### src/rtl/brent_kung_pkg.sv
// Shared constants and sizing helpers for the pipelined Brent-Kung adder.
//   bk_levels(width)             : prefix-tree depth, 2*log2(width)-1
//   bk_nstg(width, stage_levels) : register stages, gen + prefix stages + output
package brent_kung_pkg;

  localparam logic OP_ADD = 1'b0;
  localparam logic OP_SUB = 1'b1;

  function automatic int unsigned bk_levels(input int unsigned width);
    return 2 * $clog2(width) - 1;
  endfunction

  function automatic int unsigned bk_nstg(input int unsigned width,
                                          input int unsigned stage_levels);
    return (bk_levels(width) + stage_levels - 1) / stage_levels + 2;
  endfunction

endpackage

### src/rtl/bk_black_cell.sv
// Brent-Kung black cell: merges a high (g,p) span with the adjacent low span.
//   g_hi, p_hi : generate/propagate of the upper span
//   g_lo, p_lo : generate/propagate of the lower span
//   g, p       : generate/propagate of the merged span
module bk_black_cell (
  input  logic g_hi,
  input  logic p_hi,
  input  logic g_lo,
  input  logic p_lo,
  output logic g,
  output logic p
);

  assign g = g_hi | (p_hi & g_lo);
  assign p = p_hi & p_lo;

endmodule

### src/rtl/brent_kung_pipe_adder.sv
// Pipelined Brent-Kung adder/subtractor with valid/ready streaming handshakes.
//   clk, rst            : clock, synchronous active-high reset
//   in_valid/in_ready   : operation handshake (A, B, cin, sub, tag)
//   out_valid/out_ready : result handshake (sum, cout, ovf, tag_out)
// Stage 0 forms p/g (B inverted for sub), the prefix tree is cut into
// register stages every STAGE_LEVELS levels, and the last stage forms the sum.
module brent_kung_pipe_adder
  import brent_kung_pkg::*;
#(
  parameter int unsigned WIDTH        = 16,
  parameter int unsigned STAGE_LEVELS = 2,
  parameter int unsigned TAG_W        = 4
) (
  input  logic             clk,
  input  logic             rst,
  input  logic             in_valid,
  output logic             in_ready,
  input  logic [WIDTH-1:0] A,
  input  logic [WIDTH-1:0] B,
  input  logic             cin,
  input  logic             sub,
  input  logic [TAG_W-1:0] tag,
  output logic             out_valid,
  input  logic             out_ready,
  output logic [WIDTH-1:0] sum,
  output logic             cout,
  output logic             ovf,
  output logic [TAG_W-1:0] tag_out
);

  localparam int unsigned LOGW = $clog2(WIDTH);
  localparam int unsigned LV   = bk_levels(WIDTH);
  localparam int unsigned NSTG = bk_nstg(WIDTH, STAGE_LEVELS);
  localparam int unsigned NPS  = NSTG - 2;
  localparam int unsigned FS   = NSTG - 1;
  // Sideband per stage: {tag, effective carry-in, bitwise propagate}.
  localparam int unsigned SW   = TAG_W + 1 + WIDTH;

  logic [NSTG-1:0] v;
  logic [NSTG-1:0] rdy;
  logic [NSTG-1:0] en;

  // Ready ripples back from the consumer; an empty stage never blocks.
  always_comb begin
    logic r;
    r   = out_ready;
    rdy = '0;
    en  = '0;
    for (int s = int'(NSTG) - 1; s >= 0; s--) begin
      r      = !v[s] || r;
      rdy[s] = r;
    end
    en[0] = rdy[0] & in_valid;
    for (int s = 1; s < int'(NSTG); s++) begin
      en[s] = rdy[s] & v[s-1];
    end
  end

  assign in_ready  = rdy[0];
  assign out_valid = v[FS];

  // Per-stage valid bits; a stage reloads only when empty or advancing.
  always_ff @(posedge clk) begin
    if (rst) begin
      v <= '0;
    end else begin
      if (rdy[0]) v[0] <= in_valid;
      for (int s = 1; s < int'(NSTG); s++) begin
        if (rdy[s]) v[s] <= v[s-1];
      end
    end
  end

  // Stage 0: operand conditioning; the carry-in is folded into g[0] so the
  // prefix tree yields carries directly.
  logic [WIDTH-1:0] b_eff, p0, g0;
  logic             c_eff;

  always_comb begin
    b_eff = (sub == OP_SUB) ? ~B : B;
    c_eff = (sub == OP_SUB) ? 1'b1 : cin;
    p0    = A ^ b_eff;
    g0    = A & b_eff;
    g0[0] = g0[0] | (p0[0] & c_eff);
  end

  logic [WIDTH-1:0] s0_g, s0_p;
  logic [SW-1:0]    sd [0:NPS];

  always_ff @(posedge clk) begin
    if (en[0]) begin
      s0_g  <= g0;
      s0_p  <= p0;
      sd[0] <= {tag, c_eff, p0};
    end
  end

  // Prefix tree: levels 1..LOGW up-sweep, the rest down-sweep.
  for (genvar k = 1; k <= LV; k++) begin : g_lvl
    localparam bit          UP   = (k <= LOGW);
    localparam int unsigned DIST = UP ? (1 << (k - 1)) : (1 << (2 * LOGW - 1 - k));
    localparam bit          REG  = ((k % STAGE_LEVELS) == 0) || (k == LV);
    localparam int unsigned STG  = (k + STAGE_LEVELS - 1) / STAGE_LEVELS;

    logic [WIDTH-1:0] ig, ip, cg, cp, og, op;

    if (k == 1) begin : g_in
      assign ig = s0_g;
      assign ip = s0_p;
    end else begin : g_in
      assign ig = g_lvl[k-1].og;
      assign ip = g_lvl[k-1].op;
    end

    for (genvar i = 0; i < WIDTH; i++) begin : g_bit
      if ((UP && (((i + 1) % (2 * DIST)) == 0)) ||
          (!UP && (((i + 1) % (2 * DIST)) == DIST) && ((i + 1) > DIST))) begin : g_cell
        bk_black_cell u_cell (
          .g_hi (ig[i]),
          .p_hi (ip[i]),
          .g_lo (ig[i-DIST]),
          .p_lo (ip[i-DIST]),
          .g    (cg[i]),
          .p    (cp[i])
        );
      end else begin : g_pass
        assign cg[i] = ig[i];
        assign cp[i] = ip[i];
      end
    end

    if (REG) begin : g_reg
      logic [WIDTH-1:0] rg, rp;
      always_ff @(posedge clk) begin
        if (en[STG]) begin
          rg <= cg;
          rp <= cp;
        end
      end
      assign og = rg;
      assign op = rp;
    end else begin : g_comb
      assign og = cg;
      assign op = cp;
    end
  end

  // Sideband follows the prefix register stages.
  for (genvar s = 1; s <= NPS; s++) begin : g_sd
    always_ff @(posedge clk) begin
      if (en[s]) sd[s] <= sd[s-1];
    end
  end

  // Final stage: carries are the full-span prefix generates.
  logic [WIDTH-1:0] gf;
  logic             unused_p;

  assign gf       = g_lvl[LV].og;
  assign unused_p = ^g_lvl[LV].op;

  always_ff @(posedge clk) begin
    if (rst) begin
      sum     <= '0;
      cout    <= 1'b0;
      ovf     <= 1'b0;
      tag_out <= '0;
    end else if (en[FS]) begin
      sum     <= sd[NPS][WIDTH-1:0] ^ {gf[WIDTH-2:0], sd[NPS][WIDTH]};
      cout    <= gf[WIDTH-1];
      ovf     <= gf[WIDTH-1] ^ gf[WIDTH-2];
      tag_out <= sd[NPS][SW-1 -: TAG_W];
    end
  end

endmodule

### config.mk
export PLATFORM = ihp-sg13g2
export DESIGN_NAME = brent_kung_pipe_adder
export DESIGN_NICKNAME = d
export VERILOG_FILES = /design/src/rtl/brent_kung_pkg.sv /design/src/rtl/bk_black_cell.sv /design/src/rtl/brent_kung_pipe_adder.sv
export SDC_FILE = /design/constraint.sdc
export NUM_CORES = 1
export LEC_CHECK = 0
export ABC_AREA = 1
export CORE_UTILIZATION = 59
export CTS_BUF_LIST = sg13g2_buf_4 sg13g2_buf_8
export CTS_CLUSTER_DIAMETER = 150
export DETAILED_ROUTE_END_ITERATION = 7
export DONT_BUFFER_PORTS = 1
export PLACE_DENSITY = 0.78
export SLEW_MARGIN = 30
export SYNTH_ARGS = -nofsm -noshare
export SYNTH_HDL_FRONTEND = slang
export SYNTH_HIERARCHICAL = 1
export SYNTH_SLANG_ARGS = --single-unit
### constraint.sdc
create_clock -name clk -period 1.14 [get_ports clk]
set_input_delay 0.114 -clock clk [delete_from_list [all_inputs] [get_ports clk]]
set_output_delay 0.114 -clock clk [all_outputs]
set_load 0.02 [all_outputs]
### ihp-sg13g2_excerpts/config.mk
# Some lines of ihp-sg13g2/config.mk
# A value set with ?= is a default, which the design's own settings replace.
export DONT_USE_CELLS += \
sg13g2_lgcp_1 \
sg13g2_sighold \
sg13g2_slgcp_1 \
sg13g2_dfrbp_2
export MIN_ROUTING_LAYER    ?= Metal2
export MAX_ROUTING_LAYER    ?= Metal5
### ihp-sg13g2_excerpts/tech.lef
# Some lines of ihp-sg13g2/lef/sg13g2_tech.lef
LAYER Metal1
  TYPE ROUTING ;
  DIRECTION HORIZONTAL ;
  PITCH 0.42 ;
  WIDTH 0.16 ;
END Metal1
LAYER Metal2
  TYPE ROUTING ;
  DIRECTION VERTICAL ;
  PITCH 0.48 ;
  WIDTH 0.20 ;
END Metal2
LAYER Metal3
  TYPE ROUTING ;
  DIRECTION HORIZONTAL ;
  PITCH 0.42 ;
  WIDTH 0.20 ;
END Metal3
LAYER Metal4
  TYPE ROUTING ;
  DIRECTION VERTICAL ;
  PITCH 0.48 ;
  WIDTH 0.20 ;
END Metal4
LAYER Metal5
  TYPE ROUTING ;
  DIRECTION HORIZONTAL ;
  PITCH 0.42 ;
  WIDTH 0.20 ;
END Metal5
# Some lines of ihp-sg13g2/lef/sg13g2_stdcell.lef
SITE CoreSite
  CLASS CORE ;
  SIZE 0.48 BY 3.78 ;
END CoreSite
### ihp-sg13g2_excerpts/setRC.tcl
# Some lines of ihp-sg13g2/setRC.tcl
# Resistance in kohm and capacitance in pF, per um of wire. Final timing uses extracted values instead.
set_layer_rc -layer Metal2 -resistance 2.53519E-03 -capacitance 1.69121E-04
set_layer_rc -layer Metal3 -resistance 1.54329E-03 -capacitance 1.82832E-04
set_layer_rc -layer Metal4 -resistance 6.31424E-04 -capacitance 1.66454E-04
set_layer_rc -layer Metal5 -resistance 6.84051E-04 -capacitance 8.57431E-05
set_wire_rc -signal -resistance 2.07259E-03 -capacitance 1.73072E-04
set_wire_rc -clock -resistance 2.48603E-03 -capacitance 1.44812E-04
### ihp-sg13g2_excerpts/cells.lib
/* An excerpt, not the whole library; the values are those that the flow read. It holds, for a
   selection of cell families, the type with the most instances after synthesis (run 1). It also
   covers part of the worst setup path after synthesis (run 1). Delay tables are given for some arcs
   of that path, cut to the rows and columns near its slews and loads. Other cells, attributes and
   tables are omitted. */
/* ihp-sg13g2/lib/sg13g2_stdcell_typ_1p20V_25C.lib */
library (sg13g2_stdcell_typ_1p20V_25C) {
  delay_model : table_lookup;
  capacitive_load_unit (1,pf);
  leakage_power_unit : "1pW";
  time_unit : "1ns";
  voltage_unit : "1V";
  input_threshold_pct_fall : 50;
  input_threshold_pct_rise : 50;
  nom_temperature : 25;
  nom_voltage : 1.2;
  output_threshold_pct_fall : 50;
  output_threshold_pct_rise : 50;
  slew_lower_threshold_pct_fall : 20;
  slew_lower_threshold_pct_rise : 20;
  slew_upper_threshold_pct_fall : 80;
  slew_upper_threshold_pct_rise : 80;
  operating_conditions (sg13g2_stdcell_typ_1p20V_25C) {
    process : 1;
    temperature : 25;
    voltage : 1.2;
  }
  lu_table_template (TIMING_DELAY_7x7ds1) {
    variable_1 : input_net_transition;
    variable_2 : total_output_net_capacitance;
  }
  cell (sg13g2_a21oi_1) {
    area : 9.072;
    cell_leakage_power : 114.477;
    pin (Y) {
      direction : "output";
      function : "!((A1*A2)+B1)";
    }
    pin (A1) {
      direction : "input";
      capacitance : 0.00301392;
    }
    pin (A2) {
      direction : "input";
      capacitance : 0.00304949;
    }
    pin (B1) {
      direction : "input";
      capacitance : 0.00287829;
    }
  }
  cell (sg13g2_buf_16) {
    area : 45.36;
    pin (X) {
      direction : "output";
      function : "A";
      timing () {
        related_pin : "A";
        timing_sense : positive_unate;
        timing_type : combinational;
        cell_rise (TIMING_DELAY_7x7ds1) {
          index_1 ("0.0186, 0.0966");
          index_2 ("0.001, 0.3744, 0.624");
          values ( \
            "0.0559696, 0.129942, 0.174003", \
            "0.09361, 0.168776, 0.212744" \
          );
        }
      }
    }
    pin (A) {
      direction : "input";
      capacitance : 0.0170499;
    }
  }
  cell (sg13g2_buf_8) {
    area : 23.5872;
    pin (X) {
      direction : "output";
      function : "A";
      timing () {
        related_pin : "A";
        timing_sense : positive_unate;
        timing_type : combinational;
        cell_rise (TIMING_DELAY_7x7ds1) {
          index_1 ("0.0186, 0.0966");
          index_2 ("0.001, 0.1872");
          values ( \
            "0.0558704, 0.128711", \
            "0.0936785, 0.167695" \
          );
        }
      }
    }
    pin (A) {
      direction : "input";
      capacitance : 0.00856578;
    }
  }
  cell (sg13g2_dfrbpq_1) {
    area : 48.9888;
    cell_leakage_power : 510.516;
    pin (Q) {
      direction : "output";
      function : "IQ";
      timing () {
        related_pin : "CLK";
        timing_sense : non_unate;
        timing_type : rising_edge;
        cell_rise (TIMING_DELAY_7x7ds1) {
          index_1 ("0.0186, 0.0966, 0.174");
          index_2 ("0.0234, 0.039, 0.0648");
          values ( \
            "0.221556, 0.264872, 0.336742", \
            "0.259702, 0.303134, 0.374646", \
            "0.28525, 0.328671, 0.400172" \
          );
        }
      }
    }
    pin (CLK) {
      direction : "input";
      capacitance : 0.00276968;
    }
    pin (D) {
      direction : "input";
      capacitance : 0.00141962;
    }
    pin (RESET_B) {
      direction : "input";
      capacitance : 0.00508666;
    }
    ff (IQ,IQN) {
      clear : "RESET_B'";
      clocked_on : "CLK";
      next_state : "D";
    }
  }
  cell (sg13g2_inv_1) {
    area : 5.4432;
    cell_leakage_power : 63.0032;
    pin (Y) {
      direction : "output";
      function : "!(A)";
    }
    pin (A) {
      direction : "input";
      capacitance : 0.00286745;
    }
  }
  cell (sg13g2_nand2_1) {
    area : 7.2576;
    cell_leakage_power : 81.2456;
    pin (Y) {
      direction : "output";
      function : "!(A*B)";
    }
    pin (A) {
      direction : "input";
      capacitance : 0.00288593;
    }
    pin (B) {
      direction : "input";
      capacitance : 0.00297812;
    }
  }
  cell (sg13g2_nand2_2) {
    area : 10.8864;
    pin (Y) {
      direction : "output";
      function : "!(A*B)";
      timing () {
        related_pin : "A";
        timing_sense : negative_unate;
        timing_type : combinational;
        cell_fall (TIMING_DELAY_7x7ds1) {
          index_1 ("0.0186, 0.0966, 0.174");
          index_2 ("0.001, 0.0468");
          values ( \
            "0.027759, 0.128487", \
            "0.0486642, 0.169885", \
            "0.0604594, 0.205843" \
          );
        }
      }
    }
    pin (A) {
      direction : "input";
      capacitance : 0.00559162;
    }
    pin (B) {
      direction : "input";
      capacitance : 0.00571313;
    }
  }
  cell (sg13g2_nor3_2) {
    area : 16.3296;
    pin (Y) {
      direction : "output";
      function : "!(A+B+C)";
      timing () {
        related_pin : "C";
        timing_sense : negative_unate;
        timing_type : combinational;
        cell_rise (TIMING_DELAY_7x7ds1) {
          index_1 ("0.0186, 0.0966, 0.174");
          index_2 ("0.001, 0.0468, 0.078");
          values ( \
            "0.0462979, 0.253526, 0.390759", \
            "0.0695274, 0.282839, 0.420789", \
            "0.0837911, 0.313448, 0.451341" \
          );
        }
      }
    }
    pin (A) {
      direction : "input";
      capacitance : 0.00575969;
    }
    pin (B) {
      direction : "input";
      capacitance : 0.0057518;
    }
    pin (C) {
      direction : "input";
      capacitance : 0.00557185;
    }
  }
  cell (sg13g2_o21ai_1) {
    area : 9.072;
    cell_leakage_power : 126.64;
    pin (Y) {
      direction : "output";
      function : "!((A1+A2)*B1)";
    }
    pin (A1) {
      direction : "input";
      capacitance : 0.00337155;
    }
    pin (A2) {
      direction : "input";
      capacitance : 0.0033406;
    }
    pin (B1) {
      direction : "input";
      capacitance : 0.00320963;
    }
  }
}
; ---- Word-level counts from Yosys, hierarchy flattened
; Memory sizes are Yosys's and may differ from the RTL's.
; Cells that the tools add are included.
[classes]
mux = 12
reduce_logical = 12
bitwise = 83
[ops]
columns = op, n
row1 = 1-bit AND, 51
row2 = 16-bit bitwise XOR, 2
row3 = 1-bit OR, 27
row4 = 16-bit AND, 1
row5 = 16-bit two-way mux, 1
row6 = 16-bit inverter, 1
row7 = 1-bit two-way mux, 11
row8 = 1-bit logical NOT, 6
row9 = 1-bit logical OR, 6
row10 = 1-bit bitwise XOR, 1
[word_totals]
ff_bits = 170
inputBits = 42
output_inout_bits = 24
mem_bits_rw = 105
wordCells = 127
memories = 1
[mem_list]
columns = memory, words, word_bits, rd, rd_clocked_by_memory_dff, write_ports, line
row1 = sd, 5, 21, 5, 0, 5, brent_kung_pipe_adder.sv:88  ; logic [SW-1:0] sd [0:NPS];

; ---- Depth between registers and ports, before layout
; Gate-level depths: netlist (run 1).
[depth]
depth_word = 10
mapped_depth = 10
mapped_depth_nobuf = 7

; ---- Modules after synthesis
; The synthesis (run 1) kept the hierarchy.
[modules_own_cells]
columns = module, cells_each, seq_area_each_um2, n_inst, area_per_inst_um2
row1 = brent_kung_pipe_adder, 940, 11512.4, 1, 18142.2
row2 = bk_black_cell, 5, 0.0, 26, 47.2

; ---- Worst setup path before layout (run 1)
; OpenSTA, ideal clock, no wires.
[synth_path]
path_kind = flip-flop to flip-flop
start = reg v[5]
end = mem sd[0][15] (netlist name)
arrival_time_ns = 0.962
setup_slack_ns = 0.059
path_buffers = 3
required_ns = 1.022
stages_incl_launch_ff = 10
synth_period_minus_slack_ns = 1.081
setup_time_ns = 0.118
path_cell_list = dfrbpq_1 nand3_1 nor3_2 nand3_1 buf_4 nand2_2 buf_8 buf_16 nand2_2 nand2_1
[synth_rtl]
columns = element, line
row1 = "start, declared", brent_kung_pipe_adder.sv:39  ; logic [NSTG-1:0] v;
row2 = "start signal, assigned by index", brent_kung_pipe_adder.sv:69  ; if (rdy[s]) v[s] <= v[s-1];
row3 = "end, declared", brent_kung_pipe_adder.sv:88

; ---- Use of the excerpt's cells after synthesis (run 1)
[synth_cells_by_type]
columns = cell_type, n, total_area_um2
row1 = dfrbpq_1, 235, 11512.4
row2 = nand2_1, 130, 943.5
row3 = nand2_2, 109, 1186.6
row4 = o21ai_1, 99, 898.1
row5 = a21oi_1, 96, 870.9
row6 = inv_1, 89, 484.4
row7 = buf_8, 16, 377.4
row8 = buf_16, 3, 136.1
row9 = nor3_2, 1, 16.3
row10 = other types (13), 292, 2943.0
row11 = all cells, 1070, 19368.7

; ---- Worst setup path after synthesis (run 1), arc by arc
; OpenSTA, ideal clock, no wires.
[synth_launch]
path_kind = flip-flop to flip-flop
launch_clk_at_ns = 0.0000
[synth_arcs]
columns = cell_type, arc, edges, in_slew_ns, load_pF, arc_delay_ns
row1 = dfrbpq_1, CLK->Q, rise->rise, 0.0000, 0.0262, 0.2203
row2 = nand3_1, B->Y, rise->fall, 0.1144, 0.0141, 0.1695
row3 = nor3_2, C->Y, fall->rise, 0.1445, 0.0088, 0.1162
row4 = nand3_1, A->Y, rise->fall, 0.1084, 0.0036, 0.0890
row5 = buf_4, A->X, fall->fall, 0.0691, 0.0191, 0.0993
row6 = nand2_2, A->Y, fall->rise, 0.0311, 0.0087, 0.0352
row7 = buf_8, A->X, rise->rise, 0.0299, 0.0725, 0.0894
row8 = buf_16, A->X, rise->rise, 0.0493, 0.0568, 0.0819
row9 = nand2_2, A->Y, rise->fall, 0.0293, 0.0028, 0.0348
row10 = nand2_1, A->Y, fall->rise, 0.0293, 0.0014, 0.0268
[synth_capture]
arrival_time_ns = 0.9625
required_ns = 1.0215
setup_slack_ns = 0.0591

==> impl_metrics.py, run 1 <==
metrics = {
    "run_status": {
        "status": "finished with violations",
        "violations": "setup timing",
    },
    "timing": {
        "rsz0062_at_grt": "yes",
        "tightest_slew_ns": 0.193,
        "slew-limit-headroom_pct": 92.3,
        "drv_fanout": 0,
        "clock_skew_ns": 0.00477,
        "setup_viol": 173,
        "setup_slack_ns": -0.167,
        "setup_tns_ns": -9.13,
        "drv_slew": 0,
        "finalHoldViolations": 0,
        "fin_crit_ns": 1.31,
        "holdWs_ns": 0.0149,
        "fmaxAchievable_ghz": 0.765,
        "fin_crit_sh_pct": 115,
    },
    "global_route": {
        "grt.total_usage_pct": 7.28,
        "grt_pass1_wl_mm": 39.8,
        "antenna_found_initial": 0,
        "grt_max_degree": 39,
        "grt-ovfl-total": 0,
        "first_global_vias": 6849,
    },
    "cells_and_area": {
        "final_common_cell": "tiehi",
        "fin_nets": 1403,
        "syn2layout_area_growth_pct": 31.8,
        "final_cell_mix": "tiehi (223), dfrbpq_1 (222), nand2_2 (175), o21ai_1 (96), buf_8 (88)",
        "stdcell_area_um2": 24100,
        "fill_cells": 1112,
        "n_antenna_cell": 0,
        "final_layout_size_suffix_gt1_share_pct": 34.0,
        "utilization_pct": 78.9,
    },
    "routing": {
        "via_count": 6777,
        "drt_iter0_drc": 294,
        "wl_per_cell_um": 21.6,
        "drc": 0,
        "vias_per_cell": 4.98,
        "ant_nets": 0,
        "wl_mm": 29.4,
        "firstDrtPassIters": 4,
    },
    "setup_path": {
        "max_stage_delay_ns": 0.19,
        "critPathSlowestCell": "dfrbpq_2",
        "cp_top_family": "buffers and inverters",
        "critPathMaxFanout": 8,
        "path_cells": "nand3_1 > buf_1 > buf_2 > buf_8 > nor2_2 > inv_2 > nand2_2 > buf_8 > buf_16 > buf_1 > nor2_1 > a21oi_1",
        "cp-end-kind": "register",
        "cp.arrival_ns": 1.43,
        "crit_buf_inv": 7,
        "required_ns": 1.27,
        "rrSetupSlack_ns": -0.17,
        "startpoint_type": "register",
        "critPathKind": "register to register",
    },
    "power_and_ir_drop": {
        "power_density_nw_per_um2": 805,
        "comb_power_share_pct": 12.0,
        "p_leak_uw": 0.626,
        "ir_worst_vdd_v": 0.0128,
        "power_frac_seq_pct": 67.4,
        "p_sw_uw": 3680,
        "p_int_uw": 15700,
        "pwr-share-clk_pct": 20.5,
        "switching_share_pct": 18.9,
    },
    "flow_run": {
        "cap_viol_max_count": 0,
    },
    "floorplanning": {
        "n_tap_cell": 0,
        "core_um2": 30500,
        "die_area_um2": 44500,
        "start_util_pct": 59.9,
        "die_x_um": 211,
        "num_io_pins": 66,
        "num_rows": 46,
        "die_y_um": 211,
    },
    "clocking": {
        "numCtsBuffers": 33,
        "cts_buffer_depth": 3,
        "clock_latency_ns": 0.27,
        "cts_root_buffer": "buf_8",
        "clock_sinks": 223,
        "cts_tree": "built",
        "htreeDepth": 2,
        "path_clk_slew_ns": 0.04,
    },
    "placement": {
        "dpl_cell_area_um2": 20200,
        "routabilityCongestion": 0.516,
        "port_buffers": 0,
        "dp_hpwl_mm": 18.6,
    },
    "synth": {
        "avgSynthCellArea_um2": 18.1,
        "mappedNetlistArea_um2": 18300,
        "netlist_instances": 1008,
        "synth_warnings": 30,
    },
    "min_path": {
        "min_path_type": "input port to register",
    },
}
[worst paths after layout]
| kind | to | startpoint | cells past startpoint |
|---|---|---|---|
| max | sd[0][72]$_DFFE_PP_ | v[4]$_SDFFE_PP0P_ | 12 |
| min | g_lvl[1].ip[6]$_DFFE_PP_ | A[6] | 3 |
| max reg2reg | sd[0][72]$_DFFE_PP_ | v[4]$_SDFFE_PP0P_ | 12 |
| min reg2reg | sd[0][102]$_DFFE_PP_ | sd[0][102]$_DFFE_PP_ | 2 |
[per-stage QoR]
stage	std cells	total power, µW	setup WS [ns]
after floorplan	1230	14400	0.0591
after global placement	1278	14700	-0.0391
after detailed placement	1279	14900	-0.212
after CTS	1330	18800	-0.135
after global routing	1360	20100	-0.263
final	1360	19400	-0.167
[layout make-up]
cell class | count | area [µm²] | area share, %
Sequential cell | 223 | 10900 | 45.3
Clock inverter | 1 | 5.44 | 0.0226
Inverter | 124 | 751 | 3.12
Tie cell | 223 | 1620 | 6.72
Multi-Input combinational cell | 603 | 6480 | 26.9
Timing Repair Buffer | 153 | 3540 | 14.7
Clock buffer | 33 | 778 | 3.23
[state kept, by name (all words and copies together) (netlist names)]
register / count
g_lvl.g_reg.rg: 64
sum: 16
v: 6
tag_out: 4
g_lvl.ip: 15
ovf: 1
cout: 1
g_lvl.g_reg.rp: 32
sd: 68
g_lvl.ig: 16
[timing repair]
| action | CTS | global route |
|---|---|---|
| setup endpoints to repair | 137 | 194 |
| setup buffers | 10 | 22 |
| gates resized for setup | 12 | 352 |
| hold endpoints to repair | 43 | 4 |
| hold buffers | 7 | 4 |
| pin swaps | 3 | 12 |
[routing by layer]
layer / wire length (µm) / GRT usage (%) / share of wire [%]
Metal2: 17100 / 17.3 / 58
Metal3: 11900 / 12.3 / 40
Metal4: 387 / 0 / 1.3
Metal5: 7 / 0 / 0.024
[tightest hold or removal path: stages]
cell	delay (ns)
xnor2_1	0.05
nand3_1	0.04
nand2_1	0.04
[power groups by stage]
stage                     combinational [µW]  sequential (µW)  clock [µW]
final                                   2340            13100        3980
after global routing                    2600            13200        4310
after CTS                               1820            13000        3990
after detailed placement                1780            13100           0
after global placement                  1710            13000           0
after floorplan                         1490            12900           0
Power figures use the tool's default switching activity.
==> run 2: changes to the inputs <==
--- a/config.mk
+++ b/config.mk
@@ -6,12 +6,12 @@
 export NUM_CORES = 1
 export LEC_CHECK = 0
 export ABC_AREA = 1
-export CORE_UTILIZATION = 59
+export CORE_UTILIZATION = 57
 export CTS_BUF_LIST = sg13g2_buf_4 sg13g2_buf_8
 export CTS_CLUSTER_DIAMETER = 150
 export DETAILED_ROUTE_END_ITERATION = 7
 export DONT_BUFFER_PORTS = 1
-export PLACE_DENSITY = 0.78
+export PLACE_DENSITY = 0.79
 export SLEW_MARGIN = 30
 export SYNTH_ARGS = -nofsm -noshare
 export SYNTH_HDL_FRONTEND = slang
==> constraint.sdc (replaced) <==
create_clock -name clk -period 1.15 [get_ports clk]
set_input_delay 0.115 -clock clk [delete_from_list [all_inputs] [get_ports clk]]
set_output_delay 0.115 -clock clk [all_outputs]
set_load 0.02 [all_outputs]
==> run 2 against run 1 <==
  * The run still ends with setup timing unresolved
  * Largest power group unchanged
  * Sequential share of layout area rose by 3.5 points
  * Via count fell by 3.5%
  * Power fell by 2.9%
  * Global-route usage fell by 0.13 points
  * Critical path type is now register to output pin
  * Largest cell class unchanged
  * Worst setup slack improved by 0.073 ns
  * Hold slack improved by 0.0026 ns
  * Sequential power barely moved
  * Final area fell by 7.2%
==> impl_metrics.py, run 2 (synthesized netlist as in run 1, its figures left out) <==
metrics = {
    "run_status": {
        "status": "finished with violations",
        "violations": "setup timing",
    },
    "floorplanning": {
        "die_y_um": 214,
        "die_x_um": 214,
        "die_area_um2": 45800,
        "start_util_pct": 57.6,
        "n_tap_cell": 0,
        "num_io_pins": 66,
        "num_rows": 47,
        "core_um2": 31700,
    },
    "power_and_ir_drop": {
        "power_frac_seq_pct": 68.5,
        "switching_share_pct": 18.1,
        "p_sw_uw": 3410,
        "p_leak_uw": 0.747,
        "comb_power_share_pct": 10.9,
        "p_int_uw": 15400,
        "pwr-share-clk_pct": 20.6,
        "ir_worst_vdd_v": 0.0214,
        "power_density_nw_per_um2": 842,
    },
    "clocking": {
        "clock_latency_ns": 0.27,
        "cts_buffer_depth": 3,
        "cts_root_buffer": "buf_8",
        "cts_tree": "built",
        "htreeDepth": 2,
        "clock_sinks": 223,
        "numCtsBuffers": 33,
        "path_clk_slew_ns": 0.03,
    },
    "setup_path": {
        "rrSetupSlack_ns": -0.06,
        "cp-end-kind": "output pin",
        "critPathMaxFanout": 3,
        "critPathSlowestCell": "dfrbpq_2",
        "cp.arrival_ns": 1.13,
        "critPathLaunch": "v[5]$_SDFFE_PP0P_",
        "reg2reg_to": "g_lvl[4].g_reg.rg[1]$_DFFE_PP_",
        "r2r_cells": 9,
        "startpoint_type": "register",
        "max_stage_delay_ns": 0.19,
        "worstReg2RegStart": "v[5]$_SDFFE_PP0P_",
        "required_ns": 1.03,
        "critPathKind": "register to output pin",
        "path_cells": "nand3_1 > nor3_2 > nand3_1 > buf_4 > buf_8 > buf_8",
    },
    "routing": {
        "wl_mm": 26.6,
        "firstDrtPassIters": 4,
        "via_count": 6539,
        "drt_iter0_drc": 256,
        "drc": 0,
        "wl_per_cell_um": 19.9,
        "ant_nets": 0,
        "vias_per_cell": 4.89,
    },
    "cells_and_area": {
        "final_cell_mix": "tiehi (223), dfrbpq_1 (222), nand2_2 (130), o21ai_1 (96), nand2_1 (91)",
        "final_common_cell": "tiehi",
        "stdcell_area_um2": 22400,
        "top_register": "sd",
        "fin_nets": 1379,
        "final_layout_size_suffix_gt1_share_pct": 24.4,
        "largest_reg_flops": 68,
        "n_antenna_cell": 0,
        "syn2layout_area_growth_pct": 22.3,
        "reg_top3": "sd: 68 flops, g_lvl.g_reg.rg: 64 flops, g_lvl.g_reg.rp: 32 flops",
        "utilization_pct": 70.5,
        "instances_no_fill": 1336,
    },
    "placement": {
        "routabilityCongestion": 0.536,
        "dpl_cell_area_um2": 20000,
        "dp.cells": 1267,
        "dp_hpwl_mm": 19.1,
        "port_buffers": 0,
    },
    "timing": {
        "drv_slew": 0,
        "setup_viol": 62,
        "setup_slack_ns": -0.0932,
        "fmaxAchievable_ghz": 0.804,
        "slew-limit-headroom_pct": 92.0,
        "fin_crit_sh_pct": 108,
        "fin_crit_ns": 1.24,
        "finalHoldViolations": 0,
        "clock_skew_ns": 0.00759,
        "tightest_slew_ns": 0.200,
        "setup_tns_ns": -1.14,
        "drv_fanout": 0,
        "rsz0062_at_grt": "yes",
    },
    "min_path": {
        "hold_end": "g_lvl[1].ip[7]$_DFFE_PP_",
        "min_path_type": "input port to register",
        "min_path_cells": 3,
        "hp-start": "A[7]",
    },
    "global_route": {
        "grt_pass1_wl_mm": 39.7,
        "grt_max_degree": 39,
        "grt-ovfl-total": 0,
        "antenna_found_initial": 0,
        "grt.total_usage_pct": 7.14,
        "first_global_vias": 6776,
    },
    "flow_run": {
        "cap_viol_max_count": 0,
    },
}
## run 2: cell types whose count changed in the layout (fill, tap and decap cells not counted), sizes merged
cell	delta
dlygate4sd3	-1
buf	-23
## run 2: worst max-delay path, delay by kind of cell, from the launching register on
| family | cells | cell delay, ns |
|---|---|---|
| simple gates | 3 | 0.41 |
| buf+inv | 3 | 0.26 |
| flops | 1 | 0.19 |
## run 2: cell type report
type / instances / area, µm²
clock buffer: 33 / 778
clock inverter: 1 / 5.44
fill: 1391 / 9360
inverter: 124 / 749
multi-input combinational: 603 / 6070
sequential: 223 / 10900
tie: 223 / 1620
timing repair buffer: 129 / 2220
## run 2: timing repair
action,CTS,global route
pin swaps,4,9
endpoints found under the setup margin,77,127
hold buffers,9,1
setup buffers,53,13
hold endpoints to repair,43,1
gates resized for setup,20,172
## run 2: power by group through the flow
| stage | Sequential (µW) | Combinational [µW] | Clock (µW) |
|---|---|---|---|
| global placement | 12900 | 1680 | 0 |
| floorplan | 12800 | 1480 | 0 |
| detailed placement | 13000 | 1760 | 0 |
| CTS | 12900 | 1820 | 3950 |
| finish | 12900 | 2050 | 3880 |
| global route | 13000 | 2320 | 4220 |
## run 2: per-layer routing
metal   up-vias  wire [µm]  GRT usage [%]
Metal1     3812          -              -
Metal2     2665      14900           17.0
Metal3       62      11400           12.0
Metal4        0        294              0
Metal5        -          0              0
## run 2: worst max-delay path by stage
| stage | endpoint | slack [ns] |
|---|---|---|
| floorplan | sd[0][15]$_DFFE_PP_ | 0.07 |
| global placement | sd[0][37]$_DFFE_PP_ | 0.01 |
| detailed placement | sd[0][40]$_DFFE_PP_ | -0.07 |
| CTS | in_ready | -0.16 |
| global route | in_ready | -0.19 |
| finish | in_ready | -0.09 |
## run 2: through the flow
| stage | power, µW | hold WS [ns] | setup slack [ns] |
|---|---|---|---|
| after floorplan | 14300 | 0.224 | 0.0691 |
| after global placement | 14600 | 0.181 | 0.0104 |
| after detailed placement | 14700 | 0.184 | -0.0749 |
| after CTS | 18600 | 0.000537 | -0.158 |
| after global routing | 19600 | 0.000412 | -0.192 |
| final | 18800 | 0.0175 | -0.0932 |
==> run 3: changes to the inputs <==
--- a/config.mk
+++ b/config.mk
@@ -11,7 +11,7 @@
 export CTS_CLUSTER_DIAMETER = 150
 export DETAILED_ROUTE_END_ITERATION = 7
 export DONT_BUFFER_PORTS = 1
-export PLACE_DENSITY = 0.79
+export PLACE_DENSITY = 0.9
 export SLEW_MARGIN = 30
 export SYNTH_ARGS = -nofsm -noshare
 export SYNTH_HDL_FRONTEND = slang
==> run 3 against run 2 <==
  * Highest routed layer unchanged
  * Global-route usage is 0.43 points higher
  * Largest cell class unchanged
  * Largest power group unchanged
  * Critical endpoint is now g_lvl[2].g_reg.rp[8]$_DFFE_PP_
  * The run still ends with setup timing unresolved
  * Via count grew 7.6%
  * Non-clock buffer count is the same
==> impl_metrics.py, run 3 (synthesized netlist as in run 1, its figures left out) <==
metrics = {
    "power_and_ir_drop": {
        "comb_power_share_pct": 11.4,
        "pwr-share-clk_pct": 20.5,
        "switching_share_pct": 18.7,
        "p_sw_uw": 3550,
        "power_frac_seq_pct": 68.1,
        "power_density_nw_per_um2": 840,
        "ir_worst_vdd_v": 0.00849,
        "p_leak_uw": 0.755,
        "p_int_uw": 15400,
    },
    "cells_and_area": {
        "reg_top3": "sd: 68 flops, g_lvl.g_reg.rg: 64 flops, g_lvl.g_reg.rp: 32 flops",
        "n_antenna_cell": 0,
        "final_layout_size_suffix_gt1_share_pct": 25.6,
        "largest_reg_flops": 68,
        "fin_nets": 1379,
        "stdcell_area_um2": 22600,
        "utilization_pct": 71.3,
        "syn2layout_area_growth_pct": 23.7,
        "instances_no_fill": 1336,
        "final_cell_mix": "dfrbpq_1 (223), tiehi (223), nand2_2 (124), nand2_1 (97), o21ai_1 (96)",
        "top_register": "sd",
    },
    "floorplanning": {
        "die_y_um": 214,
        "n_tap_cell": 0,
        "num_rows": 47,
        "die_x_um": 214,
        "start_util_pct": 57.6,
        "core_um2": 31700,
        "die_area_um2": 45800,
        "num_io_pins": 66,
    },
    "setup_path": {
        "critPathMaxFanout": 6,
        "required_ns": 1.29,
        "worstReg2RegStart": "v[5]$_SDFFE_PP0P_",
        "critPathLaunch": "v[5]$_SDFFE_PP0P_",
        "cp.arrival_ns": 1.44,
        "startpoint_type": "register",
        "cp-end-kind": "register",
        "critPathKind": "register to register",
    },
    "timing": {
        "clock_skew_ns": 0.00701,
        "drv_fanout": 0,
        "fmaxAchievable_ghz": 0.770,
        "drv_slew": 0,
        "holdWs_ns": 0.0177,
        "setup_viol": 93,
        "finalHoldViolations": 0,
        "rsz0062_at_grt": "yes",
        "setup_slack_ns": -0.148,
        "slew-limit-headroom_pct": 92.0,
        "fin_crit_ns": 1.30,
        "fin_crit_sh_pct": 113,
        "tightest_slew_ns": 0.200,
        "setup_tns_ns": -5.65,
    },
    "clocking": {
        "htreeDepth": 2,
        "cts_tree": "built",
        "clock_sinks": 223,
        "cts_root_buffer": "buf_8",
        "cts_buffer_depth": 3,
        "numCtsBuffers": 33,
        "path_clk_slew_ns": 0.03,
        "clock_latency_ns": 0.27,
    },
    "global_route": {
        "grt_pass1_wl_mm": 42.1,
        "antenna_found_initial": 0,
        "grt-ovfl-total": 0,
        "first_global_vias": 7037,
        "grt_max_degree": 39,
        "grt.total_usage_pct": 7.57,
    },
    "placement": {
        "dp.cells": 1272,
        "routabilityCongestion": 0.516,
        "port_buffers": 0,
        "dpl_cell_area_um2": 20100,
        "dp_hpwl_mm": 19.7,
    },
    "routing": {
        "ant_nets": 0,
        "wl_per_cell_um": 22.4,
        "firstDrtPassIters": 5,
        "via_count": 7035,
        "drt_iter0_drc": 332,
        "drc": 0,
        "vias_per_cell": 5.27,
        "wl_mm": 29.9,
    },
    "run_status": {
        "violations": "setup timing",
        "status": "finished with violations",
    },
    "min_path": {
        "min_path_type": "input port to register",
        "hp-start": "A[13]",
    },
    "flow_run": {
        "cap_viol_max_count": 0,
    },
}
[run 3: cell count changes in the layout (fill, tap and decap cells not counted), sizes merged]
cell         delta
buf             +3
dlygate4sd3     -3
[run 3: critical path, cell delays in order (launching register included)]
cell and delay [ns]:
dfrbpq_1 0.18, nand3_1 0.13, nor3_2 0.14, buf_2 0.14
nand2_2 0.07, nand2_2 0.14, buf_8 0.14, buf_2 0.10
nor2_1 0.06, a21oi_1 0.07
[run 3: metal layers]
layer	global-route usage, %	wire, µm
Metal2	18.8	17000
Metal3	12.2	12000
Metal4	0	932
Metal5	0	0
[run 3: power groups by stage]
stage / sequential (µW) / clock (µW) / combinational (µW)
floorplan: 12800 / 0 / 1480
global placement: 12900 / 0 / 1680
detailed placement: 13000 / 0 / 1800
CTS: 12900 / 3920 / 1860
global route: 13000 / 4200 / 2420
finish: 12900 / 3900 / 2160
[run 3: cell type report]
| cell class | instances | area, µm² |
|---|---|---|
| Clock buffer | 33 | 778 |
| Clock inverter | 1 | 5.44 |
| Fill cell | 1314 | 9110 |
| Inverter | 124 | 755 |
| Multi-Input combinational cell | 603 | 6100 |
| Sequential cell | 223 | 10900 |
| Tie cell | 223 | 1620 |
| Timing Repair Buffer | 129 | 2430 |
[run 3: path summary, 6_finish.rpt]
| path | to | slack (ns) | cells after the start |
|---|---|---|---|
| setup / recovery | g_lvl[2].g_reg.rp[8]$_DFFE_PP_ | -0.15 | 9 |
| setup reg to reg | g_lvl[2].g_reg.rp[8]$_DFFE_PP_ | -0.15 | 9 |
| hold / removal | g_lvl[1].ip[13]$_DFFE_PP_ | 0.02 | 3 |
| hold reg to reg | g_lvl[4].g_reg.rp[12]$_DFFE_PP_ | 0.29 | 2 |
[run 3: metrics by stage]
| step | power (µW) | setup WS [ns] |
|---|---|---|
| 2_1_floorplan | 14300 | 0.0691 |
| 3_3_place_gp | 14600 | 0.0129 |
| 3_5_place_dp | 14800 | -0.0906 |
| 4_1_cts | 18700 | -0.188 |
| 5_1_grt | 19700 | -0.239 |
| 6_report | 19000 | -0.148 |
[run 3: repair_timing]
action                                 4_1_cts  5_1_grt
setup buffers                               46       12
pin swaps                                    4        6
setup endpoints to repair                   46      171
resized for setup                           33      185
hold buffers                                 6        1
endpoints found under the hold margin       43        1
